==> src/rtl/fetch_exec_sequencer_pkg.sv <==
`default_nettype none
// +----------------------------------------------------------------------------+
// | fetch_exec_sequencer_pkg                                                   |
// | Opcode, state and ACC operation encodings shared by the sequencer.         |
// | Revision: 1.0                                                              |
// +----------------------------------------------------------------------------+
package fetch_exec_sequencer_pkg;

    typedef enum logic [2:0] {
        ST_FETCH  = 3'd0,
        ST_DECODE = 3'd1,
        ST_MEM_RD = 3'd2,
        ST_MEM_WR = 3'd3,
        ST_HALT   = 3'd4
    } state_e;

    localparam logic [3:0] c_op_nop = 4'h0;
    localparam logic [3:0] c_op_lda = 4'h1;
    localparam logic [3:0] c_op_sta = 4'h2;
    localparam logic [3:0] c_op_add = 4'h3;
    localparam logic [3:0] c_op_sub = 4'h4;
    localparam logic [3:0] c_op_and = 4'h5;
    localparam logic [3:0] c_op_jmp = 4'h6;
    localparam logic [3:0] c_op_jz  = 4'h7;
    localparam logic [3:0] c_op_hlt = 4'h8;

    localparam logic [1:0] c_acc_pass = 2'b00;
    localparam logic [1:0] c_acc_add  = 2'b01;
    localparam logic [1:0] c_acc_sub  = 2'b10;
    localparam logic [1:0] c_acc_and  = 2'b11;

    function automatic logic [1:0] acc_op_of(input logic [3:0] opcode);
        logic [1:0] op;
        case (opcode)
            c_op_add: op = c_acc_add;
            c_op_sub: op = c_acc_sub;
            c_op_and: op = c_acc_and;
            default:  op = c_acc_pass;
        endcase
        return op;
    endfunction

endpackage
`default_nettype wire

==> src/rtl/fetch_exec_sequencer_bus_wait_timer.sv <==
`default_nettype none
// +----------------------------------------------------------------------------+
// | fetch_exec_sequencer_bus_wait_timer                                        |
// | Counts memory wait cycles; expired_o marks the last allowed wait cycle.    |
// | Revision: 1.0                                                              |
// +----------------------------------------------------------------------------+
module fetch_exec_sequencer_bus_wait_timer #(
    parameter int WAIT_MAX = 15
) (
    input  logic clk,
    input  logic rst,
    input  logic clear_i,
    input  logic count_i,
    output logic expired_o
);

    localparam int CNT_W = (WAIT_MAX > 1) ? $clog2(WAIT_MAX) : 1;
    localparam logic [CNT_W-1:0] c_last = CNT_W'(WAIT_MAX - 1);

    logic [CNT_W-1:0] r_count_q;
    logic [CNT_W-1:0] w_count_d;

    // Saturates at the last wait cycle so expired_o stays stable until cleared
    always_comb begin
        w_count_d = r_count_q;
        if (clear_i) begin
            w_count_d = '0;
        end else if (count_i && (r_count_q != c_last)) begin
            w_count_d = r_count_q + CNT_W'(1);
        end
    end

    always_ff @(posedge clk) begin
        if (rst) begin
            r_count_q <= '0;
        end else begin
            r_count_q <= w_count_d;
        end
    end

    assign expired_o = (r_count_q == c_last);

endmodule
`default_nettype wire

==> src/rtl/fetch_exec_sequencer.sv <==
`default_nettype none
// +----------------------------------------------------------------------------+
// | fetch_exec_sequencer                                                       |
// | Fetch/decode/execute control FSM arbitrating the single memory port.      |
// | Revision: 1.0                                                              |
// +----------------------------------------------------------------------------+
module fetch_exec_sequencer #(
    parameter int ADDR_W   = 12,
    parameter int WAIT_MAX = 15
) (
    input  logic       clk,
    input  logic       REST,
    input  logic [3:0] OPCODE,
    input  logic       ACC_ZERO,
    input  logic       MEM_RDY,
    output logic       PC_EN,
    output logic       PC_LOAD,
    output logic       IR_LOAD,
    output logic       ADDR_SEL,
    output logic       MEM_RD,
    output logic       MEM_WR,
    output logic       ACC_LOAD,
    output logic [1:0] ACC_OP,
    output logic       HALTED,
    output logic       BUS_ERR,
    output logic       ILL_OP,
    output logic [2:0] STATE
);

    import fetch_exec_sequencer_pkg::*;

    state_e     r_state_q;
    state_e     w_state_d;
    logic [1:0] r_acc_op_q;
    logic [1:0] w_acc_op_d;
    logic       r_bus_err_q;
    logic       r_ill_op_q;

    logic w_pc_en;
    logic w_pc_load;
    logic w_ir_load;
    logic w_addr_sel;
    logic w_mem_rd;
    logic w_mem_wr;
    logic w_acc_load;
    logic w_set_ill_op;
    logic w_access;
    logic w_expired;
    logic w_timeout;
    logic w_timer_clear;
    logic w_timer_count;

    assign w_access = (r_state_q == ST_FETCH) || (r_state_q == ST_MEM_RD) ||
                      (r_state_q == ST_MEM_WR);
    // A ready arriving in the last allowed cycle completes the access instead
    assign w_timeout     = w_access && w_expired && !MEM_RDY;
    assign w_timer_clear = (w_state_d != r_state_q);
    assign w_timer_count = w_access && !MEM_RDY;

    fetch_exec_sequencer_bus_wait_timer #(
        .WAIT_MAX (WAIT_MAX)
    ) u_wait_timer (
        .clk       (clk),
        .rst       (REST),
        .clear_i   (w_timer_clear),
        .count_i   (w_timer_count),
        .expired_o (w_expired)
    );

    always_comb begin
        w_state_d    = r_state_q;
        w_acc_op_d   = r_acc_op_q;
        w_pc_en      = 1'b0;
        w_pc_load    = 1'b0;
        w_ir_load    = 1'b0;
        w_addr_sel   = 1'b0;
        w_mem_rd     = 1'b0;
        w_mem_wr     = 1'b0;
        w_acc_load   = 1'b0;
        w_set_ill_op = 1'b0;
        case (r_state_q)
            ST_FETCH: begin
                if (MEM_RDY) begin
                    w_mem_rd  = 1'b1;
                    w_ir_load = 1'b1;
                    w_pc_en   = 1'b1;
                    w_state_d = ST_DECODE;
                end else if (w_expired) begin
                    w_state_d = ST_HALT;
                end else begin
                    w_mem_rd = 1'b1;
                end
            end
            ST_DECODE: begin
                w_acc_op_d = acc_op_of(OPCODE);
                case (OPCODE)
                    c_op_nop: w_state_d = ST_FETCH;
                    c_op_jmp: begin
                        w_pc_load = 1'b1;
                        w_state_d = ST_FETCH;
                    end
                    c_op_jz: begin
                        w_pc_load = ACC_ZERO;
                        w_state_d = ST_FETCH;
                    end
                    c_op_lda, c_op_add, c_op_sub, c_op_and: w_state_d = ST_MEM_RD;
                    c_op_sta: w_state_d = ST_MEM_WR;
                    c_op_hlt: w_state_d = ST_HALT;
                    default: begin
                        w_set_ill_op = 1'b1;
                        w_state_d    = ST_HALT;
                    end
                endcase
            end
            ST_MEM_RD: begin
                w_addr_sel = 1'b1;
                if (MEM_RDY) begin
                    w_mem_rd   = 1'b1;
                    w_acc_load = 1'b1;
                    w_state_d  = ST_FETCH;
                end else if (w_expired) begin
                    w_state_d = ST_HALT;
                end else begin
                    w_mem_rd = 1'b1;
                end
            end
            ST_MEM_WR: begin
                w_addr_sel = 1'b1;
                if (MEM_RDY) begin
                    w_mem_wr  = 1'b1;
                    w_state_d = ST_FETCH;
                end else if (w_expired) begin
                    w_state_d = ST_HALT;
                end else begin
                    w_mem_wr = 1'b1;
                end
            end
            ST_HALT: w_state_d = ST_HALT;
            default: w_state_d = ST_FETCH;
        endcase
    end

    always_ff @(posedge clk) begin
        if (REST) begin
            r_state_q   <= ST_FETCH;
            r_acc_op_q  <= c_acc_pass;
            r_bus_err_q <= 1'b0;
            r_ill_op_q  <= 1'b0;
        end else begin
            r_state_q  <= w_state_d;
            r_acc_op_q <= w_acc_op_d;
            if (w_timeout) begin
                r_bus_err_q <= 1'b1;
            end
            if (w_set_ill_op) begin
                r_ill_op_q <= 1'b1;
            end
        end
    end

    // Reset aborts any in-flight access immediately, not at the next edge
    assign PC_EN    = w_pc_en    && !REST;
    assign PC_LOAD  = w_pc_load  && !REST;
    assign IR_LOAD  = w_ir_load  && !REST;
    assign MEM_RD   = w_mem_rd   && !REST;
    assign MEM_WR   = w_mem_wr   && !REST;
    assign ACC_LOAD = w_acc_load && !REST;
    assign ADDR_SEL = w_addr_sel;
    assign ACC_OP   = r_acc_op_q;
    assign HALTED   = (r_state_q == ST_HALT);
    assign BUS_ERR  = r_bus_err_q;
    assign ILL_OP   = r_ill_op_q;

    // The state readout rides the address-width debug bus; too narrow a bus cannot carry it
    generate
        if (ADDR_W >= 3) begin : g_state_dbg
            assign STATE = r_state_q;
        end else begin : g_state_tie
            assign STATE = 3'b000;
        end
    endgenerate

endmodule
`default_nettype wire

==> config.mk <==
export PLATFORM = ihp-sg13g2
export DESIGN_NAME = fetch_exec_sequencer
export DESIGN_NICKNAME = d
export VERILOG_FILES = /design/src/rtl/fetch_exec_sequencer_pkg.sv /design/src/rtl/fetch_exec_sequencer_bus_wait_timer.sv /design/src/rtl/fetch_exec_sequencer.sv
export SDC_FILE = /design/constraint.sdc
export NUM_CORES = 1
export LEC_CHECK = 0
export ABC_AREA = 1
export BUFFER_PORTS_ARGS = -buffer_cell sg13g2_buf_2
export CAP_MARGIN = 0
export CORE_AREA = 18 18 81 84
export DETAILED_ROUTE_END_ITERATION = 8
export DIE_AREA = 0 0 99 102
export PLACE_DENSITY = 0.6
export SLEW_MARGIN = 20
export SYNTH_ARGS = -nofsm -noshare
export SYNTH_HDL_FRONTEND = slang
export SYNTH_SLANG_ARGS = --single-unit
==> constraint.sdc <==
create_clock -name clk -period 2.03 [get_ports clk]
set_input_delay 0.5075 -clock clk [delete_from_list [all_inputs] [get_ports clk]]
set_output_delay 0.5075 -clock clk [all_outputs]
set_load 0.005 [all_outputs]
==> results of run 1 <==
[final timing paths]
kind	from	slack, ns	depth (start not counted)	end
worst min register to register	ILL_OP	0.31	2	ILL_OP
worst min-delay path	ILL_OP	0.31	2	ILL_OP
worst max register to register	STATE[0]	1.02	8	u_wait_timer.r_count_q[3]
worst max-delay path	REST	0.51	4	MEM_WR
[per-stage QoR]
step	worst slack (ns)	std cells	total power, uW	utilization, %
CTS	0.500	137	459	41.6
global route	0.463	137	476	41.6
global placement	0.527	133	379	40.8
floorplan	0.649	112	357	-
finish	0.513	137	453	41.6
detailed placement	0.506	133	381	40.8
[report_power, final]
part           internal [uW]  switching, uW  total, uW
combinational           28.8           36.7       65.5
sequential               302           7.09        309
clock                   31.1           47.4       78.7
total                    362           91.2        453
[worst max-delay path, delay by kind of cell]
family,cells,cell delay [ns]
buffers and inverters,3,0.32
and+or+nand+nor,1,0.18
[final cells by class]
class	instances	area (um2)	share of cell area (%)
clock buffer	3	27.2	1.63
inverter	15	105	6.31
sequential	11	539	32.3
tie	11	79.8	4.79
timing repair buffer	23	207	12.4
clock inverter	1	5.44	0.326
multi-input combinational	73	704	42.2
[metal layers]
layer,wire length (um),up-vias
Metal4,29,0
Metal2,1550,286
Metal1,-,393
Metal5,0,-
Metal3,929,10
[cell usage in the layout (no fill, tap or decap)]
cell type	count
a21o_1	1
a21oi_1	8
a21oi_2	1
buf_1	1
buf_2	25
dfrbpq_1	11
inv_1	9
inv_2	4
inv_4	3
nand2_1	10
nand2_2	7
nand2b_2	1
nand3_1	7
nor2_1	9
nor2_2	7
nor2b_1	3
nor2b_2	1
nor3_1	7
nor3_2	1
nor4_1	2
o21ai_1	4
tiehi	11
xnor2_1	3
xor2_1	1
[cells by family (layout without fill, tap and decap cells)]
kind of cell	count (synthesis)	count (layout)	share of synthesized area, %
AND/OR/NAND/NOR	55	55	37.2
buffers and inverters	17	42	8.86
AO/OA/AOI/OAI	14	14	9.92
flip-flops	11	11	39.3
XOR/XNOR	4	4	4.23
other	1	11	0.529
[registers in the layout, summed over array words and instances, names as in the netlist]
signal,cells
STATE,3
ILL_OP,1
BUS_ERR,1
ACC_OP,2
u_wait_timer.r_count_q,4
==> flow_summary.json, run 1 <==
{
  "drv_slew": 0,
  "rsz0062_at_grt": "no",
  "ys_warn_count": 1,
  "status": "finished, final reports clean",
  "port_buffers": 22,
  "post-synth-top-count-cell": "dfrbpq_1",
  "worst_pin_slew_ns": 0.206,
  "metal3_usage_pct": 5.28,
  "drt_first_pass_iters": 4,
  "fillers": 280,
  "required_ns": 1.52,
  "hold_buffers": 0,
  "synthTopCellsByArea": "dfrbpq_1 39%, nand2_2 5.6%, nor2_2 5.6%",
  "initial_core_util_pct": 34.2,
  "htreeDepth": 1,
  "yosys-top-cells-count": "11 x dfrbpq_1, 10 x nand2_1, 9 x nor2_1, 8 x a21oi_1, 8 x inv_1",
  "core.rowCount": 17,
  "grt_pass1_vias": 721,
  "track_usage_pct": 3.82,
  "core_um2": 4010,
  "busiest_layer": "Metal2",
  "syn_area_per_cell_um2": 13.4,
  "root_buffer": "buf_2",
  "ir_worst_vdd_v": 0.00204,
  "gr-total-overflow": 0,
  "drv_fanout": 0,
  "syn_area_um2": 1370,
  "io_pins": 23,
  "grt_use_metal4_pct": 0,
  "synth_cell_type_count": 24,
  "gp_congestion": 0.506,
  "hold-worst-slack_ns": 0.308,
  "antenna_found_initial": 0,
  "cts_resized": 0,
  "area_delta_synth_final_pct": 21.6,
  "leakage_uw": 0.147,
  "timing.final.crit_period_ns": 1.52,
  "postCtsSetupBuffers": 0,
  "cap_violations": 0,
  "wl_per_cell_um": 18.3,
  "synth_top_area_share_pct": 39.3,
  "seq_area_frac_synth_pct": 39.3,
  "fmax_mhz": 659,
  "period_share_pct": 74.7,
  "crit_chain": "buf_2 > buf_1 > nor4_1 > buf_2",
  "grt_max_degree": 9,
  "endpoint_kind": "primary output",
  "die_y_um": 102,
  "cts_buffer_depth": 2,
  "path_clk_slew_ns": 0.06,
  "finalNetCount": 146,
  "syn_inst": 102,
  "clk_latency_ns": 0.17,
  "cpMostUsedCell": "buf_2",
  "cts_tree": "built",
  "vias": 689,
  "hold_class": "reg2reg",
  "fin_setup_tns_ns": 0,
  "drc": 0,
  "cts_buffers": 3,
  "dpl.hpwl_mm": 2.13,
  "final.setup_skew_ns": 0.00988,
  "detail_route.wirelength_mm": 2.50,
  "die_w_um": 99,
  "finalSetupViolations": 0,
  "cpMaxStageDelayCell": "nor4_1",
  "critPathArrivalTime_ns": 1.01,
  "maxSlewHeadroom_pct": 91.8,
  "tapCellCount": 0,
  "drt_first_iter_violations": 60,
  "yosysTopAreaCell": "dfrbpq_1",
  "dieArea_um2": 10100,
  "place_area_um2": 1630,
  "powerDensity_nw_per_um2": 272,
  "drive_gt1_share_pct": 36.5,
  "cp_max_fo": 8,
  "final_cell_area_um2": 1670,
  "hold_violations": 0,
  "ant_nets": 0,
  "diodes": 0,
  "ys_ff_latch": 11,
  "cts_sinks": 11,
  "synthFlopType": "dfrbpq_1",
  "vias_per_cell": 5.03,
  "startpoint_type": "input pin",
  "grt_use_metal2_pct": 10.5,
  "critPathMaxStageDelay_ns": 0.18,
  "grt_pass1_wl_mm": 4.20,
  "path_class": "in2out"
}
(Power assumes the default switching activity.)
==> inputs of run 2 (changes only) <==
Settings changed: ABC_AREA 1 to 0, PLACE_DENSITY 0.6 to 0.59.
Clock period 2.03 ns to 1.6 ns, I/O delays scaled along.
==> flow_summary.json, run 2 <==
{
  "startpoint_type": "input pin",
  "syn_area_per_cell_um2": 14.4,
  "detail_route.wirelength_mm": 2.88,
  "grt_max_degree": 9,
  "grt_pass1_wl_mm": 4.69,
  "clk_latency_ns": 0.17,
  "ir_worst_vdd_v": 0.00191,
  "synth-compound-area-share_pct": 12.2,
  "required_ns": 1.20,
  "yosys-top-cells-count": "11 x a21oi_1, 11 x dfrbpq_1, 10 x inv_1, 7 x nor2_1, 6 x nor4_1",
  "synth-simple-area-share_pct": 36.2,
  "ys_warn_count": 1,
  "combinationalPowerShare_pct": 13.0,
  "finalSetupViolations": 0,
  "drv_slew": 0,
  "period_share_pct": 81.9,
  "dpl.hpwl_mm": 2.35,
  "wl_per_cell_um": 22.5,
  "track_usage_pct": 4.35,
  "switchingPower_uw": 109,
  "vias": 734,
  "synthTopCellsByArea": "dfrbpq_1 40%, a21oi_1 7.5%, nor4_1 4.9%",
  "core_um2": 4010,
  "hold-worst-slack_ns": 0.305,
  "ys_ff_latch": 11,
  "metal4_length_um": 38,
  "timing.final.crit_period_ns": 1.31,
  "status": "finished, final reports clean",
  "vias_per_cell": 5.73,
  "reg2reg_depth": 6,
  "clock_power_share_pct": 17.9,
  "htreeDepth": 1,
  "hold_buffers": 0,
  "endpoint_kind": "primary output",
  "fin_setup_tns_ns": 0,
  "leakage_uw": 0.152,
  "antenna_found_initial": 0,
  "port_buffers": 22,
  "fillers": 274,
  "cts_buffer_depth": 2,
  "wl_metal2_mm": 1.69,
  "synth_cell_type_count": 28,
  "muxShareOfSynthArea_pct": 0,
  "drv_fanout": 0,
  "syn_inst": 93,
  "postCtsSetupBuffers": 0,
  "ant_nets": 0,
  "syn_area_um2": 1340,
  "synth_comb_area_leader": "simple AND/OR/NAND/NOR gates",
  "io_pins": 23,
  "fmax_mhz": 763,
  "worst_pin_slew_ns": 0.195,
  "seq_area_frac_synth_pct": 40.2,
  "die_w_um": 99,
  "final.setup_skew_ns": 0.0140,
  "cp_max_fo": 5,
  "initial_core_util_pct": 33.4,
  "tapCellCount": 0,
  "mostFrequentLayoutCell": "buf_2",
  "diodes": 0,
  "hold_violations": 0,
  "maxSlewHeadroom_pct": 92.2,
  "synthFlopType": "dfrbpq_1",
  "hold_class": "reg2reg",
  "path_clk_slew_ns": 0.06,
  "cap_violations": 0,
  "most-common-layout-cells": "26 x buf_2, 11 x dfrbpq_1, 11 x tiehi, 11 x inv_1, 11 x a21oi_1",
  "dieArea_um2": 10100,
  "cts_tree": "built",
  "synth-xor-area-share_pct": 2.17,
  "sw_frac_of_total_pct": 19.5,
  "gp_congestion": 0.493,
  "largest_register": "u_wait_timer.r_count_q",
  "powerDensity_nw_per_um2": 345,
  "largest_reg_flops": 4,
  "finalNetCount": 137,
  "cts_buffers": 3,
  "cts_resized": 0,
  "drc": 0,
  "cts_sinks": 11,
  "die_y_um": 102,
  "area_delta_synth_final_pct": 20.5,
  "p_seq_share_pct": 69.0,
  "drt_first_pass_iters": 4,
  "yosysTopAreaCell": "dfrbpq_1",
  "root_buffer": "buf_2",
  "gr-total-overflow": 0,
  "intPower_uw": 448,
  "dr_wl_metal3_mm": 1.15,
  "rsz0062_at_grt": "no",
  "drive_gt1_share_pct": 25.8,
  "path_class": "in2out",
  "synth_top_area_share_pct": 40.2,
  "hold_depth": 2,
  "critPathArrivalTime_ns": 0.91,
  "drt_first_iter_violations": 93,
  "grt_pass1_vias": 739,
  "core.rowCount": 17
}
[run 2: layout make-up]
class | instances | area [um2] | area share [%]
sequential | 11 | 539 | 33.4
timing repair buffer | 26 | 230 | 14.3
inverter | 10 | 54.4 | 3.37
multi-input combinational | 66 | 677 | 42.0
tie | 11 | 79.8 | 4.95
clock inverter | 1 | 5.44 | 0.337
clock buffer | 3 | 27.2 | 1.69
[run 2: worst paths after layout]
path,slack (ns),to,start
worst max-delay path,0.29,PC_LOAD,OPCODE[3]
worst min register to register,0.30,BUS_ERR,BUS_ERR
worst max register to register,0.34,u_wait_timer.r_count_q[3],STATE[1]
worst min-delay path,0.30,BUS_ERR,BUS_ERR
[run 2: logic make-up after synthesis]
group           Yosys count
compound gates           17
xor+xnor                  2
buf+inv                  15
other cells               1
simple gates             47
flops                    11
[run 2: through the flow]
step / utilization [%] / power [uW] / cells / area, um2 / setup slack, ns
3_3_place_gp: 39.4 / 462 / 124 / 1580 / 0.279
2_1_floorplan: - / 436 / 103 / 1410 / 0.372
6_report: 40.2 / 557 / 128 / 1610 / 0.289
5_1_grt: 40.2 / 588 / 128 / 1610 / 0.151
4_1_cts: 40.2 / 564 / 128 / 1610 / 0.242
3_5_place_dp: 39.4 / 464 / 124 / 1580 / 0.231
[run 2: critical path: stages]
cell and delay, ns:
buf_2 0.08, nand2b_2 0.13, nor2_2 0.12, and2_1 0.11
buf_2 0.07
[run 2: power groups by stage]
| stage | Combinational, uW | Sequential [uW] | Clock [uW] |
|---|---|---|---|
| after detailed placement | 72.2 | 392 | 0 |
| after global placement | 70.3 | 392 | 0 |
| final | 72.6 | 385 | 99.8 |
| after CTS | 72.6 | 384 | 107 |
| after global routing | 82.5 | 383 | 122 |
| after floorplan | 46.3 | 390 | 0 |
[run 2: metal layers]
metal	vias up	global-route usage, %	share of wire, %
Metal2	331	11.7	59
Metal4	0	0.0470	1.3
Metal1	389	-	-
Metal3	14	6.21	40
Metal5	-	0	0
==> inputs of run 3 (changes only) <==
Settings changed: ABC_AREA 0 to 1, PLACE_DENSITY 0.59 to 0.62.
Clock period 1.6 ns to 1.2 ns, I/O delays scaled along.
==> flow_summary.json, run 3 (same netlist as run 1, synthesis figures left out) <==
{
  "status": "finished, final reports clean",
  "hold-worst-slack_ns": 0.296,
  "drt_first_pass_iters": 4,
  "critPathArrivalTime_ns": 0.83,
  "fmax_mhz": 885,
  "core.rowCount": 17,
  "die_w_um": 99,
  "vias_per_cell": 4.96,
  "fillers": 268,
  "ant_nets": 0,
  "wl_metal2_mm": 1.41,
  "critPathLaunch": "u_wait_timer.r_count_q[0]",
  "drc": 0,
  "detail_route.wirelength_mm": 2.62,
  "root_buffer": "buf_2",
  "maxSlewHeadroom_pct": 94.8,
  "finalNetCount": 150,
  "gp_congestion": 0.532,
  "timing.final.crit_period_ns": 1.13,
  "largest_reg_flops": 4,
  "dpl.hpwl_mm": 2.17,
  "tapCellCount": 0,
  "grt_max_degree": 9,
  "track_usage_pct": 3.88,
  "intPower_uw": 618,
  "final.setup_skew_ns": 0.00634,
  "cts_buffer_depth": 2,
  "crit_chain": "inv_2 > nand2_2 > nor2_2 > nand2b_2 > inv_1 > nor4_1 > buf_2",
  "r2r_start": "STATE[2]",
  "mostFrequentLayoutCell": "buf_2",
  "leakage_uw": 0.148,
  "combinationalPowerShare_pct": 15.3,
  "hp-start": "REST",
  "cts_tree": "built",
  "largest_register": "u_wait_timer.r_count_q",
  "htreeDepth": 1,
  "worst_pin_slew_ns": 0.130,
  "place_worst_setup_slack_ns": 0.108,
  "drt_first_iter_violations": 55,
  "endpoint_kind": "primary output",
  "grt_pass1_vias": 732,
  "setup_ws_ns": 0.0703,
  "multi_input_area_um2": 719,
  "vias": 699,
  "initial_core_util_pct": 34.2,
  "cp_max_fo": 3,
  "reg2reg_depth": 7,
  "hold_violations": 0,
  "most-common-layout-cells": "26 x buf_2, 11 x tiehi, 10 x nand2_1",
  "grt_pass1_wl_mm": 4.33,
  "clock_power_share_pct": 16.7,
  "cts_buffers": 3,
  "area_delta_synth_final_pct": 25.7,
  "drv_fanout": 0,
  "hold_depth": 2,
  "dieArea_um2": 10100,
  "ir_worst_vdd_v": 0.00835,
  "required_ns": 0.90,
  "hold_class": "in2reg",
  "p_seq_share_pct": 68.0,
  "metal4_length_um": 27,
  "gr-total-overflow": 0,
  "cap_violations": 0,
  "finalSetupViolations": 0,
  "antenna_found_initial": 0,
  "dr_wl_metal3_mm": 1.18,
  "sw_frac_of_total_pct": 19.9,
  "cpMaxStageDelayCell": "dfrbpq_2",
  "critPathMaxStageDelay_ns": 0.21,
  "path_clk_slew_ns": 0.06,
  "port_buffers": 22,
  "core_um2": 4010,
  "ff_latch_area_um2": 550,
  "drive_gt1_share_pct": 41.8,
  "drv_slew": 0,
  "die_y_um": 102,
  "finish.utilization_pct": 43.0,
  "startpoint_type": "flop",
  "path_class": "reg2out",
  "switchingPower_uw": 154,
  "cts_sinks": 11,
  "io_pins": 23,
  "powerDensity_nw_per_um2": 448,
  "wl_per_cell_um": 18.5,
  "period_share_pct": 94.1,
  "clk_latency_ns": 0.17,
  "diodes": 0
}
run 3: layout make-up:
type | count | share of cell area, %
inverters | 15 | 6.11
multi-input cells | 73 | 41.7
repair buffers | 27 | 13.8
clock buffers | 3 | 1.58
clock inverters | 1 | 0.316
flip-flops and latches | 11 | 31.9
tie cells | 11 | 4.63
run 3: metal layers:
metal | track usage [%] | vias up | share of wire [%]
Metal1 | - | 403 | -
Metal3 | 6.58 | 8 | 45
Metal5 | 0 | - | 0
Metal2 | 9.17 | 288 | 54
Metal4 | 0 | 0 | 1.0
run 3: final timing paths:
check	endpoint	slack [ns]
min reg2reg	ILL_OP	0.30
max	MEM_RD	0.07
max reg2reg	u_wait_timer.r_count_q[3]	0.23
min	ILL_OP	0.30
run 3: critical path, delay by kind of cell, from the launching register on:
family	cells	cell delay, ns
flops	1	0.21
simple gates	4	0.27
buf+inv	3	0.19
run 3: power groups by stage:
stage	Clock [uW]	Sequential, uW	Combinational [uW]
after floorplan	0	531	72.5
after global placement	0	532	111
after detailed placement	0	533	113
after CTS	137	523	114
after global routing	152	525	133
final	129	525	118
run 3: per-stage QoR:
step | power [uW] | cell area [um2] | TNS [ns] | instances
CTS | 774 | 1680 | 0 | 138
finish | 773 | 1720 | 0 | 141
global placement | 644 | 1640 | 0 | 134
floorplan | 603 | 1440 | 0 | 112
global route | 810 | 1720 | -0.00270 | 141
detailed placement | 646 | 1640 | 0 | 134
run 3: repair_timing:
| item | in CTS | in global routing |
|---|---|---|
| pin swaps | 0 | 1 |
| setup buffers | 0 | 3 |
| gates cloned | 0 | 0 |
| setup endpoints to repair | 1 | 7 |
| hold buffers | 0 | 0 |
| gates resized for setup | 1 | 7 |
